==> config.mk <==
export PLATFORM = asap7
export DESIGN_NAME = output_display_driver_flat
export DESIGN_NICKNAME = d
export VERILOG_FILES = /design/src/rtl/display_pkg.sv /design/src/rtl/output_display_driver_if.sv /design/src/rtl/output_display_driver_bcd_to_seg7.sv /design/src/rtl/output_display_driver.sv /design/src/flat_wrapper.sv
export SDC_FILE = /design/constraint.sdc
export NUM_CORES = 1
export LEC_CHECK = 0
export BUFFER_PORTS_ARGS = -buffer_cell BUFx2_ASAP7_75t_R
export CORE_MARGIN = 1
export CORE_UTILIZATION = 60
export CORNER = TC
export DETAILED_ROUTE_END_ITERATION = 16
export PLACE_DENSITY = 0.79
export SETUP_SLACK_MARGIN = 5.0
export SYNTH_ARGS = -nofsm -noshare
export SYNTH_HDL_FRONTEND = slang
export SYNTH_HIERARCHICAL = 1
export SYNTH_MINIMUM_KEEP_SIZE = 0
export SYNTH_SLANG_ARGS = --single-unit
==> constraint.sdc <==
# times in ps, capacitances in fF
create_clock -name clock -period 1170 [get_ports clock]
set_input_delay 234 -clock clock [delete_from_list [all_inputs] [get_ports clock]]
set_output_delay 234 -clock clock [all_outputs]
set_load 0.5 [all_outputs]
==> src/rtl/display_pkg.sv <==
// Shared encodings for the output display driver: FSM states and active-low gfedcba glyphs.
// Pure constants; no timing or flow-control behaviour.
package display_pkg;

    typedef enum logic [1:0] {
        IDLE    = 2'd0,
        CONVERT = 2'd1,
        FINISH  = 2'd2
    } state_t;

    localparam int BCD_DIGITS = 10;

    localparam logic [6:0] SEG_BLANK = 7'b1111111;
    localparam logic [6:0] SEG_DASH  = 7'b0111111;

    localparam logic [6:0] SEG_0 = 7'b1000000;
    localparam logic [6:0] SEG_1 = 7'b1111001;
    localparam logic [6:0] SEG_2 = 7'b0100100;
    localparam logic [6:0] SEG_3 = 7'b0110000;
    localparam logic [6:0] SEG_4 = 7'b0011001;
    localparam logic [6:0] SEG_5 = 7'b0010010;
    localparam logic [6:0] SEG_6 = 7'b0000010;
    localparam logic [6:0] SEG_7 = 7'b1111000;
    localparam logic [6:0] SEG_8 = 7'b0000000;
    localparam logic [6:0] SEG_9 = 7'b0010000;

endpackage

==> src/rtl/output_display_driver_if.sv <==
// Start/operand request and display result bundle between the output stage and the display driver.
// The driver has no backpressure: start is only honoured while the driver is idle.
interface output_display_driver_if #(
    parameter int DATA_WIDTH = 32,
    parameter int NDIGITS    = 8
);
    logic                   start;
    logic [DATA_WIDTH-1:0]  datain;
    logic [7*NDIGITS-1:0]   segments;
    logic                   negative;
    logic                   overflow;
    logic                   busy;
    logic                   done;

    modport master (
        output start, datain,
        input  segments, negative, overflow, busy, done
    );

    modport slave (
        input  start, datain,
        output segments, negative, overflow, busy, done
    );
endinterface

==> src/rtl/output_display_driver_bcd_to_seg7.sv <==
// One BCD digit to active-low gfedcba segments; combinational, zero latency.
// Codes above 9 never occur in a valid accumulator and render blank.
module bcd_to_seg7
    import display_pkg::*;
(
    input  logic [3:0] bcd_i,
    input  logic       blank_i,
    output logic [6:0] seg_o
);
    always_comb begin
        seg_o = SEG_BLANK;
        if (!blank_i) begin
            case (bcd_i)
                4'd0:    seg_o = SEG_0;
                4'd1:    seg_o = SEG_1;
                4'd2:    seg_o = SEG_2;
                4'd3:    seg_o = SEG_3;
                4'd4:    seg_o = SEG_4;
                4'd5:    seg_o = SEG_5;
                4'd6:    seg_o = SEG_6;
                4'd7:    seg_o = SEG_7;
                4'd8:    seg_o = SEG_8;
                4'd9:    seg_o = SEG_9;
                default: seg_o = SEG_BLANK;
            endcase
        end
    end
endmodule

==> src/rtl/output_display_driver.sv <==
// Signed word to blanked 7-segment display via sequential double-dabble; done DATA_WIDTH+1 edges after start.
// No queueing: start is ignored while busy, display outputs hold between conversions.
module output_display_driver
    import display_pkg::*;
#(
    parameter int DATA_WIDTH = 32,
    parameter int NDIGITS    = 8
) (
    input  logic                   clock,
    input  logic                   reset,
    output_display_driver_if.slave bus
);
    localparam int CNT_W    = $clog2(DATA_WIDTH);
    localparam int BCD_BITS = 4 * BCD_DIGITS;

    state_t                 state_q, state_d;
    logic                   sign_q, sign_d;
    logic [DATA_WIDTH-1:0]  mag_q, mag_d;
    logic [BCD_BITS-1:0]    bcd_q, bcd_d, bcd_adj;
    logic [CNT_W-1:0]       cnt_q, cnt_d;
    logic [7*NDIGITS-1:0]   seg_q, seg_d, seg_num;
    logic                   neg_q, neg_d, ovf_q, ovf_d, done_q, done_d;
    logic                   ovf_c, seen_nz;
    logic [NDIGITS-1:0]     blank_c;

    // Overflow from digits beyond the display; blank every digit above the leading nonzero one.
    always_comb begin
        ovf_c   = 1'b0;
        seen_nz = 1'b0;
        blank_c = '0;
        for (int i = NDIGITS; i < BCD_DIGITS; i++)
            ovf_c = ovf_c | (bcd_q[4*i +: 4] != 4'd0);
        for (int k = NDIGITS - 1; k >= 0; k--) begin
            seen_nz    = seen_nz | (bcd_q[4*k +: 4] != 4'd0);
            blank_c[k] = (k != 0) && !seen_nz;
        end
    end

    for (genvar k = 0; k < NDIGITS; k++) begin : g_digit
        bcd_to_seg7 u_seg (
            .bcd_i   (bcd_q[4*k +: 4]),
            .blank_i (blank_c[k]),
            .seg_o   (seg_num[7*k +: 7])
        );
    end

    always_comb begin
        state_d = state_q;
        sign_d  = sign_q;
        mag_d   = mag_q;
        bcd_d   = bcd_q;
        cnt_d   = cnt_q;
        seg_d   = seg_q;
        neg_d   = neg_q;
        ovf_d   = ovf_q;
        done_d  = 1'b0;
        bcd_adj = bcd_q;
        for (int i = 0; i < BCD_DIGITS; i++)
            if (bcd_q[4*i +: 4] >= 4'd5)
                bcd_adj[4*i +: 4] = bcd_q[4*i +: 4] + 4'd3;

        case (state_q)
            IDLE: begin
                if (bus.start) begin
                    sign_d  = bus.datain[DATA_WIDTH-1];
                    mag_d   = bus.datain[DATA_WIDTH-1] ? (~bus.datain + 1'b1) : bus.datain;
                    bcd_d   = '0;
                    cnt_d   = '0;
                    state_d = CONVERT;
                end
            end
            CONVERT: begin
                {bcd_d, mag_d} = {bcd_adj[BCD_BITS-2:0], mag_q, 1'b0};
                cnt_d          = cnt_q + 1'b1;
                if (cnt_q == CNT_W'(DATA_WIDTH - 1))
                    state_d = FINISH;
            end
            FINISH: begin
                seg_d   = ovf_c ? {NDIGITS{SEG_DASH}} : seg_num;
                neg_d   = sign_q;
                ovf_d   = ovf_c;
                done_d  = 1'b1;
                state_d = IDLE;
            end
            default: state_d = IDLE;
        endcase
    end

    always_ff @(posedge clock or posedge reset) begin
        if (reset) begin
            state_q <= IDLE;
            sign_q  <= 1'b0;
            mag_q   <= '0;
            bcd_q   <= '0;
            cnt_q   <= '0;
            seg_q   <= '1;
            neg_q   <= 1'b0;
            ovf_q   <= 1'b0;
            done_q  <= 1'b0;
        end else begin
            state_q <= state_d;
            sign_q  <= sign_d;
            mag_q   <= mag_d;
            bcd_q   <= bcd_d;
            cnt_q   <= cnt_d;
            seg_q   <= seg_d;
            neg_q   <= neg_d;
            ovf_q   <= ovf_d;
            done_q  <= done_d;
        end
    end

    assign bus.segments = seg_q;
    assign bus.negative = neg_q;
    assign bus.overflow = ovf_q;
    assign bus.done     = done_q;
    assign bus.busy     = (state_q != IDLE);
endmodule

==> src/flat_wrapper.sv <==
// flat-port wrapper written by rule: the top's interface ports become plain ports
module output_display_driver_flat import display_pkg::*;
#(
    parameter int DATA_WIDTH = 32,
    parameter int NDIGITS    = 8
)
  (clock, reset, bus_start, bus_datain, bus_segments, bus_negative, bus_overflow, bus_busy, bus_done);
  output_display_driver_if #(.DATA_WIDTH(DATA_WIDTH), .NDIGITS(NDIGITS)) bus_i ();
  input  logic clock;
  input  logic reset;
  input wire logic [$bits(bus_i.start)-1:0] bus_start;
  input wire logic [$bits(bus_i.datain)-1:0] bus_datain;
  output wire logic [$bits(bus_i.segments)-1:0] bus_segments;
  output wire logic [$bits(bus_i.negative)-1:0] bus_negative;
  output wire logic [$bits(bus_i.overflow)-1:0] bus_overflow;
  output wire logic [$bits(bus_i.busy)-1:0] bus_busy;
  output wire logic [$bits(bus_i.done)-1:0] bus_done;
  assign bus_i.start = bus_start;
  assign bus_i.datain = bus_datain;
  assign bus_segments = bus_i.segments;
  assign bus_negative = bus_i.negative;
  assign bus_overflow = bus_i.overflow;
  assign bus_busy = bus_i.busy;
  assign bus_done = bus_i.done;
  output_display_driver #(.DATA_WIDTH(DATA_WIDTH), .NDIGITS(NDIGITS)) u_core (.clock(clock), .reset(reset), .bus(bus_i));
endmodule
### After elaboration in Yosys (flattened, before gate mapping)

Memory sizes are Yosys's and may differ from the RTL's.
Index checks and enable logic that the tools add are counted.

* output and inout bits: 60
* latch bits: 0
* memory bits (read-only): 896
* memory bits (writable): 0
* register bits: 139
* memories: 8
* word-level logic and storage cells: 96

Memories
* (no name shown): depth 16, bits a word 7, read ports 1, clocked after Yosys merged registers in 0, write ports 0, RTL line output_display_driver_bcd_to_seg7.sv:13 `case (bcd_i)`
* (no name shown): depth 16, bits a word 7, read ports 1, clocked after Yosys merged registers in 0, write ports 0, RTL line output_display_driver_bcd_to_seg7.sv:13
* (no name shown): depth 16, bits a word 7, read ports 1, clocked after Yosys merged registers in 0, write ports 0, RTL line output_display_driver_bcd_to_seg7.sv:13
* (no name shown): depth 16, bits a word 7, read ports 1, clocked after Yosys merged registers in 0, write ports 0, RTL line output_display_driver_bcd_to_seg7.sv:13
* (no name shown): depth 16, bits a word 7, read ports 1, clocked after Yosys merged registers in 0, write ports 0, RTL line output_display_driver_bcd_to_seg7.sv:13
* (no name shown): depth 16, bits a word 7, read ports 1, clocked after Yosys merged registers in 0, write ports 0, RTL line output_display_driver_bcd_to_seg7.sv:13
* +2 memories

* add/sub/neg operators: 12
* multipliers: 0
* muxes and demuxes: 29
* shift-type cells: 0
* reductions and logical operators: 15
* div/mod/pow operators: 0
* order comparisons: 10
* equality and inequality tests: 5
* bitwise operators: 8

Operators by type and width (number)
* one-hot mux 40 bit (2 select lines): 1
* two-way mux 32 bit: 2
* one-hot mux 32 bit (2 select lines): 1
* two-way mux 56 bit: 1
* two-way mux 7 bit: 7
* greater-or-equal comparator 4 x 3 -> 1 bit, second input constant: 10
* two-way mux 40 bit: 1
* adder 4 x 2 -> 4 bit, second input constant: 9
* two-way mux 4 bit: 9
* nonzero test 4 bit: 9
* adder 32 x 1 -> 32 bit, second input constant: 1
* inverter 32 bit: 1
* one-hot mux 5 bit (2 select lines): 1
* bitwise OR 1 bit: 7
* AND reduction 2 bit: 3
* adder 5 x 1 -> 5 bit, second input constant: 1
* == test 5 bit, second input constant: 1
* two-way mux 5 bit: 1
* two-way mux 2 bit: 2
* one-hot mux 2 bit (2 select lines): 1
* nonzero test 2 bit: 2
* adder 3 x 2 -> 3 bit, second input constant: 1
* two-way mux 3 bit: 1
* == test 2 x 1 -> 1 bit, second input constant: 1
* other kinds (5): 5

### Depth between registers and ports, before layout

Gate-level depths: netlist of the first run.

* word-level depth: 9
* gate-level depth with buffers: 10

### Cells and area by module

The synthesis of the first run kept the hierarchy.

Modules (own cells, without submodules)
* output_display_driver: instances 1, area each 110.662 µm², cells each 722
* bcd_to_seg7 (u_core.g_digit[0].u_seg ...): instances 6, area each 3.062 µm², cells each 31
* bcd_to_seg7 (u_core.g_digit[1].u_seg): instances 1, area each 2.974 µm², cells each 30
* bcd_to_seg7 (u_core.g_digit[2].u_seg): instances 1, area each 2.566 µm², cells each 30

### Worst setup path before layout of the first run

Ideal clock, no wire load.

* path kind: input to register
* from: input port bus_datain[2]
* to: register u_core.mag_q[25]
* cell stages on the path: 6
* slack: 722.0 ps
* arrival: 428.9 ps
* library setup time: 19.1 ps
* path through: OR4x1 > BUFx2 > OR4x1 > OA31x2 > XOR2x2 > AO21x1

* cells in the longest elaborated chain, start to end: 5

RTL lines
* from (decl): RTL line flat_wrapper.sv:12 `input wire logic [$bits(bus_i.datain)-1:0] bus_datain;`
* inverter 32 bit: RTL line output_display_driver.sv:66 `mag_d = bus.datain[DATA_WIDTH-1] ? (~bus.datain + 1'b1) : bus.datain;`
* adder 32 x 1 -> 32 bit: RTL line output_display_driver.sv:66
* two-way mux 32 bit: RTL line output_display_driver.sv:66
* two-way mux 32 bit: RTL line output_display_driver.sv:64 `if (bus.start) begin`
* one-hot mux 32 bit (2 select lines): RTL line output_display_driver.sv:62 `case (state_q)`
* to (signal assigned): RTL line output_display_driver.sv:103 `mag_q <= mag_d;`
* to (decl): RTL line output_display_driver.sv:18 `logic [DATA_WIDTH-1:0] mag_q, mag_d;`

No other way between the ends. The select of a mux whose other input is x is not followed.
A chain may end at the register's enable or synchronous reset.

### Worst setup path after layout of the first run

* from: register u_core.state_q[1]
* to: output port bus_busy

* cells in the longest elaborated chain, start to end: 1

RTL lines
* from (decl): RTL line output_display_driver.sv:16 `state_t state_q, state_d;`
* from (signal assigned): RTL line output_display_driver.sv:101 `state_q <= state_d;`
* nonzero test 2 bit: RTL line output_display_driver.sv:117 `assign bus.busy = (state_q != IDLE);`
* to (decl): RTL line flat_wrapper.sv:16 `output wire logic [$bits(bus_i.busy)-1:0] bus_busy;`

No other way between the ends.

==> impl_metrics.json, run 1 <==
{
  "yosys.area.top_type_share_pct": 39.2,
  "grt.overflow.total": 0,
  "n_antenna_cell": 0,
  "yosys.cell_types.count": 40,
  "p_comb_share_pct": 53.2,
  "grt_pass1_wl_mm": 4.17,
  "multi_input_area_um2": 69.8,
  "max-cap-violations": 0,
  "drc": 0,
  "period_minus_slack_ps": 536,
  "m2Wirelength_um": 918,
  "p_sw_mw": 0.324,
  "rows": 55,
  "tritoncts": "done",
  "slowest_delay_ps": 108,
  "ys.warnings.count": 41,
  "ant_nets": 0,
  "r2r_cells": 8,
  "outcome": "finished clean",
  "dp_hpwl_mm": 1.67,
  "seqPwrFrac_pct": 29.8,
  "critPathMaxFanout": 20,
  "cts_resized": 0,
  "path_cells": "BUFx3 -> NAND2x1 -> BUFx2",
  "yosys.area.top_type": "DFFASRHQNx1",
  "p_int_mw": 0.493,
  "peakVddDrop_mv": 1.77,
  "pin_count": 95,
  "skew_ps": 5.96,
  "vias": 9799,
  "cp.arrival_ps": 302,
  "grt_max_degree": 95,
  "syn_inst": 968,
  "cts_setup_buffers": 0,
  "grt.total_usage_pct": 10.8,
  "final_nets": 1197,
  "finalSetupTns_ps": 0,
  "cts_sinks": 139,
  "cp-start-kind": "flop",
  "synthTopCellsByArea": "DFFASRHQNx1 39%, AO21x1 11%, OA22x2 5.2%, INVx1 4.3%, XNOR2x2 2.7%",
  "ys_seq_elements": 139,
  "cp_top_family": "flip-flops",
  "critPathBufInv": 2,
  "cts_root_buffer": "BUFx4",
  "seq_area_frac_synth_pct": 39.2,
  "grt_pass1_vias": 8901,
  "fmax_mhz": 1860,
  "sw_frac_of_total_pct": 39.7,
  "hold_violations": 0,
  "wl_per_cell_um": 1.97,
  "route.m4.wl_um": 270,
  "syn_area_per_cell_um2": 0.139,
  "core_um2": 221,
  "crit_slowest_cell": "DFFASRHQNx1",
  "maxSlewViolCount": 0,
  "routed_wl_mm": 2.54,
  "drt_pre_antenna_iters": 4,
  "initial_core_util_pct": 60.8,
  "leakagePower_nw": 103,
  "clk_latency_ps": 85,
  "hold_buffers": 0,
  "clk_pin_slew_ps": 18,
  "drt_iter0_drc": 380,
  "crit_type": "reg -> out",
  "worstPathRequired_ps": 936,
  "syn2layout_area_growth_pct": 12.0,
  "setup_ws_ps": 634,
  "post_route_cells_drive_above_1_share_pct": 28.9,
  "r2r-start": "u_core/bcd_q[28]$_DFFE_PP0P_",
  "min_to": "u_core/mag_q[6]$_DFFE_PP0P_",
  "ctsHtreeMaxLevel": 4,
  "gp_congestion": 0.547,
  "rsz0062_at_grt": "no",
  "vias_per_cell": 7.63,
  "power_frac_clock_pct": 17.0,
  "cts_buffer_depth": 2,
  "ff_latch_area_um2": 52.7,
  "dieArea_um2": 288,
  "end_kind": "primary output",
  "r2r-end": "u_core/bus.segments[13]$_DFFE_PP1P_",
  "finalCritPeriodShare_pct": 45.9,
  "die_x_um": 17.0,
  "portBuffers": 94,
  "synth_flop_cell": "DFFASRHQNx1",
  "r2r_setup_slack_ps": 712,
  "die_y_um": 17.0,
  "numCtsBuffers": 17,
  "relSlewSlack_pct": 36.1,
  "hold_depth": 1,
  "worstMarginPinSlew_ps": 204,
  "dr_wl_m3_mm": 1.29,
  "min_path_type": "reg -> reg",
  "n_fill_cell": 1234,
  "powerDensity_nw_per_um2": 5420,
  "synth_async_sr_flop_share_pct": 100,
  "setup_violations": 0,
  "pre_cts_ws_ps": 673,
  "netlist_area_um2": 135,
  "worstHoldStart": "u_core/mag_q[6]$_DFFE_PP0P_"
}
[layer usage]
| layer | GRT usage [%] | share of wire (%) | up-vias |
|---|---|---|---|
| M1 | - | - | 3687 |
| M2 | 25.9 | 36 | 5432 |
| M3 | 21.8 | 51 | 619 |
| M4 | 2.79 | 11 | 61 |
| M5 | 2.25 | 2.2 | 0 |
| M6 | 0 | 0 | 0 |
| M7 | 0 | 0 | - |
[worst reg2reg max path, stage delays in order (launching register included)]
cell and delay, ps:
DFFASRHQNx1 80, AND4x1 68, AND4x2 64, AND5x2 55, AND5x2 53, AND5x2 51, AO21x1 24, AO221x1 22
AO22x1 23
[power by group through the flow]
stage / sequential [mW] / combinational (mW) / clock (mW)
5_1_grt: 0.247 / 0.457 / 0.144
3_5_place_dp: 0.245 / 0.432 / 0
3_3_place_gp: 0.245 / 0.426 / 0
2_1_floorplan: 0.239 / 0.406 / 0
4_1_cts: 0.243 / 0.434 / 0.140
6_report: 0.244 / 0.434 / 0.139
[worst max-delay path by stage]
| stage | start | to | slack (ps) | cells past startpoint |
|---|---|---|---|---|
| 6_report | u_core/state_q[1]$_DFFE_PP0P_ | bus_busy | 634 | 3 |
| 5_1_grt | u_core/state_q[1]$_DFFE_PP0P_ | bus_busy | 624 | 3 |
| 4_1_cts | u_core/state_q[1]$_DFFE_PP0P_ | bus_busy | 636 | 3 |
| 3_5_place_dp | bus_datain[2] | u_core/mag_q[31]$_DFFE_PP0P_ | 673 | 6 |
| 3_3_place_gp | bus_datain[2] | u_core/mag_q[31]$_DFFE_PP0P_ | 677 | 6 |
| 2_1_floorplan | reset | u_core/bus.segments[0]$_DFFE_PP1P_ | 312 | 1 |
[cell families (layout without fill, tap and decap cells)]
| logic type | after synthesis | in the layout | synth area share [%] |
|---|---|---|---|
| other | 2 | 144 | 0.0650 |
| XOR/XNOR | 32 | 32 | 3.81 |
| AND/OR/NAND/NOR | 192 | 192 | 14.3 |
| buffers and inverters | 204 | 269 | 8.88 |
| flip-flops | 139 | 139 | 39.2 |
| AO/OA/AOI/OAI | 399 | 399 | 33.8 |
[flip-flops by register name, indices dropped and copies added (netlist names)]
signal               cells
u_core/bcd_q            40
u_core/bus.done          1
u_core/bus.negative      1
u_core/bus.overflow      1
u_core/bus.segments     56
u_core/cnt_q             5
u_core/mag_q            32
u_core/sign_q            1
u_core/state_q           2
[through the flow]
stage / instances / utilization [%] / hold WS (ps) / power, mW / instance area, um2
detailed placement: 1253 / 65.8 / 56.4 / 0.677 / 146
global route: 1285 / 68.1 / 57.9 / 0.848 / 151
global placement: 1253 / 65.8 / 56.0 / 0.671 / 146
floorplan: 1110 / - / 54.2 / 0.644 / 141
finish: 1285 / 68.1 / 56.0 / 0.817 / 151
CTS: 1285 / 68.1 / 55.9 / 0.816 / 151
[cell usage after synthesis (6+ instances only)]
cell,n
XNOR2x2,23
AND4x1,10
OA21x2,30
BUFx3,13
AO22x1,9
XOR2x2,9
OR2x2,38
AOI21x1,10
AO221x1,16
AND3x1,22
BUFx2,42
AND2x2,9
OR4x1,22
AO21x2,7
OA211x2,11
AO221x2,6
OA31x2,8
OAI22x1,19
DFFASRHQNx1,139
BUFx6f,11
OAI21x1,30
OA22x2,48
INVx1,131
AO32x1,27
INVx2,6
OR3x1,22
AOI211x1,6
NOR2x1,17
NOR3x2,6
NAND2x1,38
AO21x1,167
[area by class of cell]
cell class	count	share of cell area [%]
inverter	138	4.12
sequential	139	35.0
timing repair buffer	99	4.87
multi-input combinational	623	46.3
tap	110	2.13
tie	144	4.18
clock inverter	11	0.667
clock buffer	21	2.76
[cell usage in the layout, fill, tap and decap left out, drive strengths merged]
master       n
OA21        30
OAI22       19
OA22        48
AOI21       10
OA211       11
NOR2        18
AND3        22
XNOR2       23
OR5          3
OR3         22
AOI211       6
TIEHI      139
AND5         3
NOR3         6
AND4        11
OAI21       30
AO21       174
OA31         8
AOI22        2
AO32        27
AO221       22
XOR2         9
DFFASRHQN  139
OR2         38
AO22         9
AND2         9
TIELO        5
AOI221       3
OR4         22
INV        149
BUF        120
NAND2       38
Power figures use the tool's default switching activity.
==> run 2: changes to the inputs <==
--- a/config.mk
+++ b/config.mk
@@ -5,6 +5,7 @@
 export SDC_FILE = /design/constraint.sdc
 export NUM_CORES = 1
 export LEC_CHECK = 0
+export ABC_AREA = 1
 export BUFFER_PORTS_ARGS = -buffer_cell BUFx2_ASAP7_75t_R
 export CORE_MARGIN = 1
 export CORE_UTILIZATION = 60
==> constraint.sdc (replaced) <==
# times in ps, capacitances in fF
create_clock -name clock -period 540 [get_ports clock]
set_input_delay 108 -clock clock [delete_from_list [all_inputs] [get_ports clock]]
set_output_delay 108 -clock clock [all_outputs]
set_load 0.5 [all_outputs]
==> run 2 against run 1 <==
Effect of this change:
- die area rose by 2.0%
- first-iteration DRC count fell by 54%
- sequential power up 100%
- hold slack got worse by 12 ps
- synthesized cell count is 9.6% higher
- critical path depth decreased by 1
- sequential share of layout area shrank 1.3 points
- register-to-register slack worse by 540 ps
- utilization up 2.0 points
- critical path type unchanged
- critical endpoint unchanged
- largest cell class unchanged
- highest routed layer unchanged
==> impl_metrics.json, run 2 <==
{
  "outcome": "finished clean",
  "end_kind": "primary output",
  "leakagePower_nw": 110,
  "synth_flop_cell": "DFFASRHQNx1",
  "numCtsBuffers": 17,
  "period_minus_slack_ps": 379,
  "ys_top_cells_by_count": "224 x INVx1, 139 x DFFASRHQNx1, 103 x NAND2x1, 103 x OAI21x1, 84 x NOR2x1",
  "skew_ps": 5.07,
  "post_route_cells_drive_above_1_share_pct": 20.8,
  "m2Wirelength_um": 918,
  "worstMarginPinSlew_ps": 244,
  "drt_iter0_drc": 175,
  "final_common_cell": "INVx1",
  "final_nets": 1317,
  "ys_seq_elements": 139,
  "die_x_um": 17.1,
  "cp_top_family": "flip-flops",
  "vias": 9537,
  "rows": 55,
  "cts_root_buffer": "BUFx4",
  "dieArea_um2": 294,
  "die_y_um": 17.1,
  "multi_input_area_um2": 69.8,
  "cp-start-kind": "flop",
  "maxSlewViolCount": 0,
  "worstPathRequired_ps": 432,
  "seq_area_frac_synth_pct": 38.3,
  "hold_buffers": 0,
  "pin_count": 95,
  "grt_max_degree": 64,
  "crit_type": "reg -> out",
  "grt.total_usage_pct": 9.98,
  "dr_wl_m3_mm": 1.24,
  "cts_buffer_depth": 2,
  "min_path_type": "in -> async",
  "n_fill_cell": 1251,
  "relSlewSlack_pct": 23.9,
  "powerDensity_nw_per_um2": 11400,
  "cts_sinks": 139,
  "core_um2": 224,
  "clk_pin_slew_ps": 14,
  "path_cells": "NAND2x1 -> BUFx2",
  "cts_resized": 0,
  "largest_reg_flops": 56,
  "fmax_mhz": 2640,
  "ys.warnings.count": 41,
  "finalCritPeriodShare_pct": 70.1,
  "dp_hpwl_mm": 1.75,
  "ant_nets": 0,
  "synthTopCellsByArea": "DFFASRHQNx1 38%, OAI21x1 8.7%, INVx1 7.1%, NAND2x1 6.5%, AOI22x1 5.9%",
  "grt_pass1_wl_mm": 4.00,
  "syn2layout_area_growth_pct": 13.9,
  "rsz0062_at_grt": "no",
  "gp_congestion": 0.550,
  "portBuffers": 94,
  "ff_latch_area_um2": 52.7,
  "peakVddDrop_mv": 3.77,
  "ctsHtreeMaxLevel": 4,
  "initial_core_util_pct": 61.5,
  "syn_inst": 1061,
  "drt_pre_antenna_iters": 4,
  "routed_wl_mm": 2.40,
  "route.m4.wl_um": 198,
  "crit_slowest_cell": "DFFASRHQNx1",
  "cp.arrival_ps": 271,
  "tritoncts": "done",
  "grt_pass1_vias": 8656,
  "yosys.area.top_type_share_pct": 38.3,
  "final_cell_mix": "222 x INVx1, 139 x DFFASRHQNx1, 139 x TIEHIx1, 103 x NAND2x1, 103 x OAI21x1",
  "slowest_delay_ps": 116,
  "drc": 0,
  "clk_latency_ps": 83,
  "max-cap-violations": 0,
  "synth_async_sr_flop_share_pct": 100,
  "critPathBufInv": 1,
  "grt.overflow.total": 0,
  "netlist_area_um2": 138,
  "cts_setup_buffers": 0,
  "hold_violations": 0,
  "vias_per_cell": 6.79,
  "n_antenna_cell": 0,
  "wl_per_cell_um": 1.71,
  "yosysMostFrequentCell": "INVx1",
  "place_area_um2": 151,
  "syn_area_per_cell_um2": 0.130,
  "critPathMaxFanout": 15,
  "yosys.cell_types.count": 42,
  "fin_total_pwr_mw": 1.79,
  "setup_violations": 0,
  "yosys.area.top_type": "DFFASRHQNx1",
  "fin_area_um2": 157,
  "finalSetupTns_ps": 0
}
## run 2: cell count changes in the layout (fill, tap and decap cells not counted), moves of 48 or more
cell / change
OA22x2: -48
NAND2x1: +65
AOI22x1: +54
NOR2x1: +67
INVx1: +93
OAI21x1: +73
AO21x1: -121
## run 2: layout make-up
| cell class | instances | area share [%] |
|---|---|---|
| sequential | 139 | 33.6 |
| clock inverter | 3 | 0.149 |
| inverter | 244 | 7.43 |
| multi-input combinational | 634 | 44.5 |
| clock buffer | 28 | 3.27 |
| timing repair buffer | 106 | 5.08 |
| tap | 110 | 2.05 |
| tie | 140 | 3.91 |
## run 2: worst paths after layout
kind,cells past startpoint,slack (ps),startpoint,end
setup reg to reg,4,171,u_core/state_q[1]$_DFFE_PP0P_,u_core/bus.segments[0]$_DFFE_PP1P_
hold reg to reg,1,56,u_core/mag_q[21]$_DFFE_PP0P_,u_core/mag_q[21]$_DFFE_PP0P_
max in group asynchronous,3,345,reset,u_core/bus.segments[21]$_DFFE_PP1P_
hold / removal,2,44,reset,u_core/bcd_q[3]$_DFFE_PP0P_
setup / recovery,2,161,u_core/state_q[1]$_DFFE_PP0P_,bus_busy
min in group clock,1,56,u_core/mag_q[21]$_DFFE_PP0P_,u_core/mag_q[21]$_DFFE_PP0P_
## run 2: metal layers
| metal | global-route usage (%) | up-vias | part of all wire (%) |
|---|---|---|---|
| M1 | - | 3733 | - |
| M2 | 23.6 | 5255 | 38 |
| M3 | 20.7 | 492 | 52 |
| M4 | 2.33 | 57 | 8.3 |
| M5 | 2.04 | 0 | 1.8 |
| M6 | 0 | 0 | 0 |
| M7 | 0 | - | 0 |
## run 2: kinds of logic (layout without fill, tap and decap cells)
kind of cell              count (synthesis)  in the layout  synth area share (%)
other                                     2            140                0.0636
and+or+nand+nor                         278            278                  19.4
xor gates and xnor gates                 15             15                  1.77
AOI/OAI and AO/OA                       341            341                  29.6
buffers and inverters                   286            381                  10.9
DFF                                     139            139                  38.3
## run 2: power breakdown
group | leakage (nW) | internal [mW] | switching [mW]
Combinational | 76.9 | 0.383 | 0.609
Sequential | 25.2 | 0.408 | 0.0804
Clock | 7.74 | 0.194 | 0.117
Total | 110 | 0.985 | 0.807
## run 2: worst reg2reg max path, stage by stage (launching register included)
cell,delay (ps)
DFFASRHQNx1,120
NOR2x2,48
INVx2,97
BUFx3,69
AOI22x1,26
## run 2: per-stage QoR
stage	util (%)	setup WS, ps	std cells	hold slack [ps]
floorplan	-	119	1199	53.2
global placement	67.7	144	1373	56.1
detailed placement	67.7	142	1373	55.2
CTS	70.1	160	1404	54.3
global route	70.1	151	1404	55.0
finish	70.1	161	1404	44.3
==> run 3: changes to the inputs <==
--- a/config.mk
+++ b/config.mk
@@ -5,13 +5,13 @@
 export SDC_FILE = /design/constraint.sdc
 export NUM_CORES = 1
 export LEC_CHECK = 0
-export ABC_AREA = 1
+export ABC_AREA = 0
 export BUFFER_PORTS_ARGS = -buffer_cell BUFx2_ASAP7_75t_R
 export CORE_MARGIN = 1
-export CORE_UTILIZATION = 60
+export CORE_UTILIZATION = 55
 export CORNER = TC
 export DETAILED_ROUTE_END_ITERATION = 16
-export PLACE_DENSITY = 0.79
+export PLACE_DENSITY = 0.76
 export SETUP_SLACK_MARGIN = 5.0
 export SYNTH_ARGS = -nofsm -noshare
 export SYNTH_HDL_FRONTEND = slang
==> constraint.sdc (replaced) <==
# times in ps, capacitances in fF
create_clock -name clock -period 310 [get_ports clock]
set_input_delay 62 -clock clock [delete_from_list [all_inputs] [get_ports clock]]
set_output_delay 62 -clock clock [all_outputs]
set_load 0.5 [all_outputs]
==> run 3 against run 2 <==
Effect of this change:
- the run now ends with negative setup slack unresolved
- power rose by 78%
- combinational power grew 78%
- hold slack got worse by 30 ps
- final cell count shrank 3.8%
- die area up 5.9%
- sequential power increased by 80%
- sequential share of layout area is 0.11 points lower
- register-to-register slack worse by 190 ps
- critical endpoint is now u_core/bus.segments[13]$_DFFE_PP1P_
- highest routed layer unchanged
==> impl_metrics.json, run 3 (same netlist as run 1, synthesis figures left out) <==
{
  "worstMarginPinSlew_ps": 118,
  "largest_reg_flops": 56,
  "post_route_cells_drive_above_1_share_pct": 32.6,
  "cts_buffer_depth": 2,
  "m4_usage_pct": 2.74,
  "min_path_type": "in -> reg",
  "hold-worst-slack_ps": 13.8,
  "leakagePower_nw": 115,
  "worstHoldStart": "bus_datain[11]",
  "initial_core_util_pct": 56.0,
  "grtUsagem2_pct": 24.2,
  "crit_type": "reg -> reg",
  "syn2layout_area_growth_pct": 16.9,
  "numCtsBuffers": 17,
  "routed_wl_mm": 2.54,
  "vias_per_cell": 7.41,
  "pin_count": 95,
  "peakVddDrop_mv": 6.95,
  "maxSlewViolCount": 0,
  "m3_usage_pct": 20.4,
  "drt_iter0_drc": 329,
  "drc": 0,
  "rsz0062_at_grt": "yes",
  "n_fill_cell": 1252,
  "cp-start-kind": "flop",
  "portBuffers": 94,
  "r2r_setup_slack_ps": -23,
  "grt.total_usage_pct": 10.1,
  "rows": 57,
  "dp_hpwl_mm": 1.83,
  "r2r-start": "u_core/bcd_q[26]$_DFFE_PP0P_",
  "ff_latch_area_um2": 52.7,
  "die_x_um": 17.6,
  "tritoncts": "done",
  "fmax_mhz": 3000,
  "setup_ws_ps": -22.9,
  "cts_sinks": 139,
  "r2r_cells": 8,
  "grt_max_degree": 51,
  "end_kind": "flop",
  "drt_pre_antenna_iters": 4,
  "path_cells": "AND4x1 -> AND4x2 -> AND5x2 -> AND5x2 -> AND5x2 -> AO21x1 -> AO221x1 -> AO22x1",
  "hold_violations": 0,
  "grt.overflow.total": 0,
  "vias": 10000,
  "grt_pass1_vias": 8824,
  "clk_pin_slew_ps": 16,
  "pre_cts_ws_ps": -37.9,
  "utilization_pct": 65.5,
  "ctsHtreeMaxLevel": 4,
  "cts_root_buffer": "BUFx4",
  "final_common_cell": "AO21x1",
  "fin_total_pwr_mw": 3.18,
  "relSlewSlack_pct": 63.2,
  "r2r-end": "u_core/bus.segments[13]$_DFFE_PP1P_",
  "setup_violations": 9,
  "worstPathRequired_ps": 373,
  "gp_congestion": 0.560,
  "slowest_delay_ps": 61,
  "outcome": "complete, but fails checks",
  "skew_ps": 5.48,
  "finalCritPeriodShare_pct": 107,
  "n_antenna_cell": 0,
  "ant_nets": 0,
  "max-cap-violations": 0,
  "hold_depth": 3,
  "final_cell_mix": "167 x AO21x1, 139 x DFFASRHQNx1, 139 x TIEHIx1, 128 x INVx1, 97 x BUFx2",
  "fin_area_um2": 157,
  "die_y_um": 17.6,
  "core_um2": 240,
  "powerDensity_nw_per_um2": 20200,
  "grt_pass1_wl_mm": 4.16,
  "top_usage_layer": "M2",
  "violations": "negative setup slack",
  "crit_top_cell": "AND5x2",
  "place_area_um2": 151,
  "final_nets": 1261,
  "cp.arrival_ps": 396,
  "wl_per_cell_um": 1.88,
  "critPathMaxFanout": 3,
  "multi_input_area_um2": 69.8,
  "clk_latency_ps": 84,
  "crit_slowest_cell": "DFFASRHQNx1",
  "min_to": "u_core/mag_q[11]$_DFFE_PP0P_",
  "period_minus_slack_ps": 333,
  "dieArea_um2": 311
}
==> run 3: cell count changes in the layout (fill, tap and decap cells not counted), sizes merged, moves of 22 or more <==
cell | before | now
OR4 | 0 | 22
OA22 | 0 | 48
AO21 | 47 | 174
OAI21 | 103 | 30
XNOR2 | 1 | 23
NOR2 | 87 | 18
OR2 | 6 | 38
AOI21 | 38 | 10
NAND2 | 115 | 38
AO221 | 0 | 22
BUF | 134 | 190
AOI22 | 56 | 2
INV | 247 | 141
AND2 | 42 | 9
==> run 3: how the worst max path moves through the flow <==
stage                                 startpoint                                  end  slack, ps
floorplan           u_core/bcd_q[28]$_DFFE_PP0P_  u_core/bus.segments[13]$_DFFE_PP1P_        -67
finish              u_core/bcd_q[26]$_DFFE_PP0P_  u_core/bus.segments[13]$_DFFE_PP1P_        -23
global route        u_core/bcd_q[26]$_DFFE_PP0P_  u_core/bus.segments[13]$_DFFE_PP1P_        -29
global placement    u_core/bcd_q[20]$_DFFE_PP0P_  u_core/bus.segments[13]$_DFFE_PP1P_        -35
detailed placement  u_core/bcd_q[20]$_DFFE_PP0P_  u_core/bus.segments[13]$_DFFE_PP1P_        -38
CTS                 u_core/bcd_q[27]$_DFFE_PP0P_  u_core/bus.segments[13]$_DFFE_PP1P_        -20
==> run 3: layer usage <==
layer / wire length, um / part of all wire [%]
M7: 0 / 0
M6: 0 / 0
M5: 39 / 1.5
M4: 263 / 10
M3: 1300 / 51
M2: 944 / 37
==> run 3: report_power, final <==
group          leakage, nW  total (mW)  switching, mW  internal (mW)
Clock                 7.70       0.536          0.201          0.335
Combinational         84.8        1.77          0.851          0.916
Sequential            22.0       0.880          0.158          0.722
Total                  115        3.18           1.21           1.97
==> run 3: repair_timing <==
item                                    CTS  global route
hold endpoints to repair                 11             0
gates cloned                              0             0
hold buffers                              1             0
setup buffers                             6             2
gates resized for setup                   0             1
endpoints found under the setup margin   16            10
pin swaps                                 4             1
==> run 3: final cells by class <==
type / instances / share of cell area, %
inverters: 138 / 3.96
well taps: 114 / 2.11
flip-flops and latches: 139 / 33.5
clock inverters: 3 / 0.158
repair buffers: 163 / 8.67
tie cells: 144 / 4.00
multi-input cells: 623 / 44.4
clock buffers: 27 / 3.22
==> run 3: worst max-delay path, delay by kind of cell, from the launching register on <==
family          cells  cell delay, ps
simple gates        5             187
compound gates      3              62
flops               1              61
==> run 3: through the flow <==
stage	setup TNS, ps	std cells
6_report	-157	1351
5_1_grt	-222	1351
4_1_cts	-131	1349
3_5_place_dp	-303	1312
3_3_place_gp	-257	1312
2_1_floorplan	-484	1110
